**config.mk**
```make
export PLATFORM = ihp-sg13g2
export DESIGN_NAME = simon_input_reader
export DESIGN_NICKNAME = d
export VERILOG_FILES = /design/src/rtl/simon_input_reader.sv
export SDC_FILE = /design/constraint.sdc
export NUM_CORES = 1
export LEC_CHECK = 0
export ABC_AREA = 1
export BUFFER_PORTS_ARGS = -buffer_cell sg13g2_buf_2
export CAP_MARGIN = 0
export CORE_MARGIN = 20
export CORE_UTILIZATION = 65
export CTS_CLUSTER_SIZE = 5
export DETAILED_ROUTE_END_ITERATION = 10
export GPL_TIMING_DRIVEN = 0
export PLACE_DENSITY_LB_ADDON = 0.05
export SYNTH_ARGS = -nofsm -noshare
export SYNTH_HDL_FRONTEND = slang
export SYNTH_SLANG_ARGS = --single-unit
```
**constraint.sdc**
```tcl
create_clock -name clk -period 5.5 [get_ports clk]
set_clock_uncertainty 0.15 [all_clocks]
set_input_delay 1.65 -clock clk [delete_from_list [all_inputs] [get_ports clk]]
set_output_delay 1.65 -clock clk [all_outputs]
set_load 0.02 [all_outputs]
```
**src/rtl/simon_input_reader.sv**
```systemverilog
// simon_input_reader
// Player-input side of the Simon game. It synchronises and debounces the four
// active-low buttons and encodes the held button as a colour. Each accepted
// press is checked against the stored sequence, and the round result is
// reported as pass, fail or timeout.
// Build option: define SIMON_STRICT_CHORD_EN to fail the round immediately when
// two or more buttons are seen together while a press is being taken or held.

module simon_input_reader #(
  parameter  int unsigned DEBOUNCE_CYCLES = 500000,
  parameter  int unsigned TIMEOUT_CYCLES  = 250000000,
  parameter  int unsigned MAX_LEN         = 32,
  localparam int unsigned IDX_W           = $clog2(MAX_LEN)
) (
  input  logic             clk,
  input  logic             reset,
  input  logic             SimonBtnTL,
  input  logic             SimonBtnTR,
  input  logic             SimonBtnBL,
  input  logic             SimonBtnBR,
  input  logic             start,
  input  logic [IDX_W:0]   seq_len,
  output logic [IDX_W-1:0] exp_idx,
  input  logic [1:0]       exp_color,
  output logic [1:0]       led_color,
  output logic             led_en,
  output logic             busy,
  output logic             done,
  output logic             pass,
  output logic             fail,
  output logic             timeout
);

  localparam int unsigned LEN_W = IDX_W + 1;
  localparam int unsigned DB_W  = $clog2(DEBOUNCE_CYCLES + 1);
  localparam int unsigned TMO_W = $clog2(TIMEOUT_CYCLES + 1);

  localparam logic [LEN_W-1:0] LEN_MAX  = LEN_W'(MAX_LEN);
  localparam logic [DB_W-1:0]  DB_LAST  = DB_W'(DEBOUNCE_CYCLES - 1);
  localparam logic [DB_W-1:0]  DB_SAT   = DB_W'(DEBOUNCE_CYCLES);
  localparam logic [TMO_W-1:0] TMO_LAST = TMO_W'(TIMEOUT_CYCLES - 1);
  localparam logic [TMO_W-1:0] TMO_SAT  = TMO_W'(TIMEOUT_CYCLES);

  localparam logic [2:0] S_IDLE       = 3'd0;
  localparam logic [2:0] S_WAIT_PRESS = 3'd1;
  localparam logic [2:0] S_DB_DOWN    = 3'd2;
  localparam logic [2:0] S_HELD       = 3'd3;
  localparam logic [2:0] S_DB_UP      = 3'd4;

  // Raw buttons, bit index equals colour code: TL=0, TR=1, BL=2, BR=3.
  logic [3:0] btn_raw_c;
  assign btn_raw_c = {SimonBtnBR, SimonBtnBL, SimonBtnTR, SimonBtnTL};

  logic [3:0] sync1_q;
  logic [3:0] sync2_q;

  // Two-flop synchroniser per button; resets to the released (high) level.
  always_ff @(posedge clk) begin
    if (reset) begin
      sync1_q <= 4'hF;
      sync2_q <= 4'hF;
    end else begin
      sync1_q <= btn_raw_c;
      sync2_q <= sync1_q;
    end
  end

  logic [3:0] pressed_c;
  logic       any_c;
  logic [1:0] color_c;
  logic       chord_c;

  assign pressed_c = ~sync2_q;
  assign any_c     = |pressed_c;

  // Priority colour encode for chords: TL, then BL, then TR, then BR.
  always_comb begin
    color_c = 2'd0;
    if (pressed_c[0]) begin
      color_c = 2'd0;
    end else if (pressed_c[2]) begin
      color_c = 2'd2;
    end else if (pressed_c[1]) begin
      color_c = 2'd1;
    end else if (pressed_c[3]) begin
      color_c = 2'd3;
    end
  end

`ifdef SIMON_STRICT_CHORD_EN
  // More than one bit set means two or more buttons are down together.
  assign chord_c = (pressed_c & (pressed_c - 4'd1)) != 4'd0;
`else
  assign chord_c = 1'b0;
`endif

  logic [2:0]       state_q,     state_d;
  logic [LEN_W-1:0] len_q,       len_d;
  logic [IDX_W-1:0] idx_q,       idx_d;
  logic [DB_W-1:0]  db_cnt_q,    db_cnt_d;
  logic [TMO_W-1:0] tmo_cnt_q,   tmo_cnt_d;
  logic [1:0]       cand_q,      cand_d;
  logic             match_q,     match_d;
  logic [1:0]       led_color_q, led_color_d;
  logic             led_en_q,    led_en_d;
  logic             busy_q,      busy_d;
  logic             done_q,      done_d;
  logic             pass_q,      pass_d;
  logic             fail_q,      fail_d;
  logic             timeout_q,   timeout_d;

  logic             last_c;
  logic [DB_W-1:0]  db_inc_c;
  logic [TMO_W-1:0] tmo_inc_c;

  assign last_c    = (LEN_W'(idx_q) == (len_q - LEN_W'(1)));
  assign db_inc_c  = (db_cnt_q == DB_SAT) ? db_cnt_q : db_cnt_q + DB_W'(1);
  assign tmo_inc_c = (tmo_cnt_q == TMO_SAT) ? tmo_cnt_q : tmo_cnt_q + TMO_W'(1);

  // Next-state and output logic of the round checker.
  always_comb begin
    state_d     = state_q;
    len_d       = len_q;
    idx_d       = idx_q;
    db_cnt_d    = db_cnt_q;
    tmo_cnt_d   = tmo_cnt_q;
    cand_d      = cand_q;
    match_d     = match_q;
    led_color_d = led_color_q;
    led_en_d    = led_en_q;
    busy_d      = busy_q;
    done_d      = 1'b0;
    pass_d      = pass_q;
    fail_d      = fail_q;
    timeout_d   = timeout_q;

    case (state_q)
      S_IDLE: begin
        busy_d = 1'b0;
        if (start && !busy_q) begin
          pass_d    = 1'b0;
          fail_d    = 1'b0;
          timeout_d = 1'b0;
          idx_d     = '0;
          len_d     = (seq_len > LEN_MAX) ? LEN_MAX : seq_len;
          if (seq_len == '0) begin
            // An empty round is trivially passed.
            done_d = 1'b1;
            pass_d = 1'b1;
          end else begin
            busy_d    = 1'b1;
            tmo_cnt_d = '0;
            state_d   = S_WAIT_PRESS;
          end
        end
      end

      S_WAIT_PRESS: begin
        if (any_c) begin
          cand_d    = color_c;
          db_cnt_d  = '0;
          tmo_cnt_d = '0;
          state_d   = S_DB_DOWN;
        end else if (tmo_cnt_q == TMO_LAST) begin
          done_d    = 1'b1;
          fail_d    = 1'b1;
          timeout_d = 1'b1;
          busy_d    = 1'b0;
          state_d   = S_IDLE;
        end else begin
          tmo_cnt_d = tmo_inc_c;
        end
      end

      S_DB_DOWN: begin
        if (chord_c) begin
          done_d   = 1'b1;
          fail_d   = 1'b1;
          led_en_d = 1'b0;
          busy_d   = 1'b0;
          state_d  = S_IDLE;
        end else if (!any_c) begin
          // Bounce or glitch: go back to waiting with a fresh timeout.
          tmo_cnt_d = '0;
          state_d   = S_WAIT_PRESS;
        end else if (color_c != cand_q) begin
          cand_d   = color_c;
          db_cnt_d = '0;
        end else if (db_cnt_q == DB_LAST) begin
          led_color_d = cand_q;
          led_en_d    = 1'b1;
          match_d     = (cand_q == exp_color);
          state_d     = S_HELD;
        end else begin
          db_cnt_d = db_inc_c;
        end
      end

      S_HELD: begin
        if (chord_c) begin
          done_d   = 1'b1;
          fail_d   = 1'b1;
          led_en_d = 1'b0;
          busy_d   = 1'b0;
          state_d  = S_IDLE;
        end else if (!any_c) begin
          db_cnt_d = '0;
          state_d  = S_DB_UP;
        end
      end

      S_DB_UP: begin
        if (any_c) begin
          // Release bounced; the same press is still in progress.
          db_cnt_d = '0;
          state_d  = S_HELD;
        end else if (db_cnt_q == DB_LAST) begin
          led_en_d = 1'b0;
          if (!match_q) begin
            done_d  = 1'b1;
            fail_d  = 1'b1;
            busy_d  = 1'b0;
            state_d = S_IDLE;
          end else if (last_c) begin
            done_d  = 1'b1;
            pass_d  = 1'b1;
            busy_d  = 1'b0;
            state_d = S_IDLE;
          end else begin
            idx_d     = idx_q + IDX_W'(1);
            tmo_cnt_d = '0;
            state_d   = S_WAIT_PRESS;
          end
        end else begin
          db_cnt_d = db_inc_c;
        end
      end

      default: begin
        busy_d   = 1'b0;
        led_en_d = 1'b0;
        state_d  = S_IDLE;
      end
    endcase
  end

  // State and output registers.
  always_ff @(posedge clk) begin
    if (reset) begin
      state_q     <= S_IDLE;
      len_q       <= '0;
      idx_q       <= '0;
      db_cnt_q    <= '0;
      tmo_cnt_q   <= '0;
      cand_q      <= 2'd0;
      match_q     <= 1'b0;
      led_color_q <= 2'd0;
      led_en_q    <= 1'b0;
      busy_q      <= 1'b0;
      done_q      <= 1'b0;
      pass_q      <= 1'b0;
      fail_q      <= 1'b0;
      timeout_q   <= 1'b0;
    end else begin
      state_q     <= state_d;
      len_q       <= len_d;
      idx_q       <= idx_d;
      db_cnt_q    <= db_cnt_d;
      tmo_cnt_q   <= tmo_cnt_d;
      cand_q      <= cand_d;
      match_q     <= match_d;
      led_color_q <= led_color_d;
      led_en_q    <= led_en_d;
      busy_q      <= busy_d;
      done_q      <= done_d;
      pass_q      <= pass_d;
      fail_q      <= fail_d;
      timeout_q   <= timeout_d;
    end
  end

  assign exp_idx   = idx_q;
  assign led_color = led_color_q;
  assign led_en    = led_en_q;
  assign busy      = busy_q;
  assign done      = done_q;
  assign pass      = pass_q;
  assign fail      = fail_q;
  assign timeout   = timeout_q;

endmodule

```
==> results.md <==
* Outcome: finished with violations
* Failing checks: fanout limit
* Part of the Yosys area used for sequential elements at 0.506
* Fmax at 306 MHz
* Switch Pwr at approximately 0.34 mW
* CTS Root Cell: buf_4
* Post-layout util at 0.786
* Routed Antenna Nets at 0
* Slowest-stage cell, CP: nor3_1
* Clk slew on worst S/H paths at approximately 0.03 ns
* Rows at 28
* Cell family with most CP delay: simple AND/OR/NAND/NOR gates
* Period utilization at 0.594
* Unrepaired setup endpoints after global routing: no
* Final GP Congestion at a little under 0.5
* Total track usage at 0.0841
* Synth-to-Final Area Change at 16.6%
* Nets@finish at approximately 680
* Max Cap Viol at 0
* Largest area contributor in the netlist: dfrbpq_1
* Synth top area cells: dfrbpq_1 51%, nor2_1 7.3%, inv_1 6.3%
* Register bit total from synthesis at 80
* Tapcells at 0
* Setup CP Type: in2reg
* DIE WIDTH at around 150 um
* HPWL Detailed at between 10000 and 15000 um
* Hold_buf cts at 0
* Max clock buf depth at 2
* Pleak at roughly 200 nW
* Min-Delay Path Class: reg2reg
* H-tree depth at 4
* Mapped cell area at between 7000 and 8000 um2
* # clock sinks at 80
* Via count at approximately 3700
* Max-fanout violation count at 1
* Final Instance Area at around 9000 um2
* Arrival time at the worst endpoint at 3.30 ns
* Starting density of the core at 0.674
* Synthesis Warnings at 1
* Worst Path Max Fanout at 8
* First-pass GRT wire length at 21700 um
* Vias in the first global route at 3836
* GR Overflow Total at 0
* Maximum VDD drop at between 0.002 and 0.0025 V
* Syn Inst Count at between 500 and 600
* Distinct cell type count after synthesis at 34
* Setup TNS at 0 ns
* Top FF cell, synth: dfrbpq_1
* Crit. End Element: flop
* Routed WL at 12700 um
* # port buffers at 26
* CP Cell Sequence: buf_2 > nor2_1 > nand3b_1 > nor3_1 > nand2_1 > and2_1 > nand3_1 > nor2_1 > nand2_1 > nor2_2 > nand2_1 > inv_1 > a21oi_2 > inv_1 > buf_2 > buf_1 > a221oi_1
* Startpoint Class: primary input
* Headroom to the max-slew limit at 0.821
* Worst slew pin tran at between 0.4 and 0.5 ns
* P per Cell Area at ~160 nW/um2
* Skew-Pair Late Insertion Delay at between 0.3 and 0.4 ns
* Gate power share at 0.184
* Syn_area_per_cell at between 10 and 15 um2
* Pint at 1.13 mW
* Drt pass-1 iters at 4
* Die Y at 149 um
* Sequential cell fraction of total power at 0.570
* Cell Area, Placed at about 8600 um2
* Synth top area share at 0.506
* Initial antenna violation count at 0
* Core ar. at 11500 um2
* Antenna cells at 0
* Post_cts resized at 0
* Sw frac at 0.233
* Pin count of the biggest net entering global routing at 17
* Vias per cell at around 5.6
* Setup violators final at 0
* DR WL/cell at 19.1 um
* Crit path time final at ~3.3 ns
* Clock power frac at 0.246
* Initial DRC Count at about 150
* Final Hold Viols at 0
* CP required at 5.53 ns
* I/O Pins at 28
* TritonCTS clock tree: built
* Worst R2R Setup Slack at ~3.1 ns
* DRC errors left at 0
* Max incr delay on CP at 0.21 ns
* Cell mode on critical path: nand2_1
* Final Max Slew Viols at 0
* Die area at about 22000 um2
* CP Buf/Inv Count at 5
* Share of layout cells above drive strength 1 at 0.101
* Post-CTS Setup Repair Bufs at 0
* TritonCTS Buffers at 17
==> stage by stage <==
stage | setup WS, ns | total power [mW] | std cells | hold slack [ns]
floorplan | 2.44 | 1.03 | 611 | 0.103
global placement | 2.04 | 1.09 | 637 | 0.103
detailed placement | 1.90 | 1.12 | 649 | 0.108
CTS | 2.22 | 1.48 | 666 | 0.117
global route | 2.06 | 1.54 | 666 | 0.128
finish | 2.23 | 1.48 | 666 | 0.114
==> worst paths after layout <==
| path | start | cells after the start | endpoint |
|---|---|---|---|
| setup reg to reg | db_cnt_q[16] | 18 | tmo_cnt_q[27] |
| hold reg to reg | sync1_q[3] | 1 | sync2_q[3] |
| hold / removal | sync1_q[3] | 1 | sync2_q[3] |
| setup / recovery | seq_len[5] | 17 | tmo_cnt_q[15] |
==> cell families after synthesis <==
| logic type | count (synthesis) | synth area share |
|---|---|---|
| and+or+nand+nor | 268 | 0.302 |
| buffers and inverters | 101 | 0.0755 |
| DFF | 80 | 0.506 |
| AOI/OAI and AO/OA | 67 | 0.0863 |
| xor gates and xnor gates | 14 | 0.0263 |
| muxes | 1 | 0.00234 |
| other | 1 | 0.000938 |
==> layout make-up <==
class                           count  area, um2
Sequential cell                    80       3920
Multi-Input combinational cell    350       3230
Fill cell                         489       2450
Tie cell                           80        581
Inverter                           90        492
Clock buffer                       17        392
Timing Repair Buffer               38        323
Buffer                             11       92.5
==> cells in the final DEF, fill, tap and decap left out, types with 13 or more instances in the layout <==
cell type | Yosys | final
nand2_1 | 57 | 57
dfrbpq_1 | 80 | 80
nor3_1 | 47 | 47
buf_1 | 7 | 19
nand3_1 | 17 | 17
nor2_1 | 78 | 78
tiehi | 1 | 80
nand2b_1 | 13 | 13
nand4_1 | 14 | 14
buf_8 | 0 | 16
o21ai_1 | 22 | 22
a21oi_1 | 32 | 32
buf_2 | 3 | 29
inv_1 | 89 | 89
==> state kept, by name (all words and copies together), names as in the netlist, 2 cells and up <==
register / flops
len_q: 6
cand_q: 2
sync2_q: 4
led_color: 2
state_q: 3
db_cnt_q: 19
tmo_cnt_q: 28
sync1_q: 4
exp_idx: 5
==> metal layers <==
| metal | vias to the layer above | routed length [um] | GRT usage |
|---|---|---|---|
| Metal1 | 1985 | - | - |
| Metal2 | 1628 | 6700 | 0.218 |
| Metal4 | 0 | 666 | 0.00401 |
| Metal5 | - | 0 | 0 |
| Metal3 | 129 | 5340 | 0.126 |
==> synth_stat cells, types with 4 or more instances <==
master    number
nand2_1       57
nand2b_1      13
nand2_2        6
nor4_1         4
o21ai_1       22
dfrbpq_1      80
a21oi_1       32
nor3_1        47
inv_1         89
nor3_2         6
nand4_1       14
xnor2_1       12
nor2_1        78
buf_1          7
a221oi_1       9
nor2b_1        8
nand3_1       17
==> power groups by stage <==
stage	registers (mW)	clock network [mW]	logic [mW]
floorplan	0.851	0	0.181
global placement	0.849	0	0.243
detailed placement	0.850	0	0.266
CTS	0.843	0.369	0.270
global route	0.844	0.395	0.306
finish	0.843	0.363	0.272
Power figures use the tool's default switching activity.
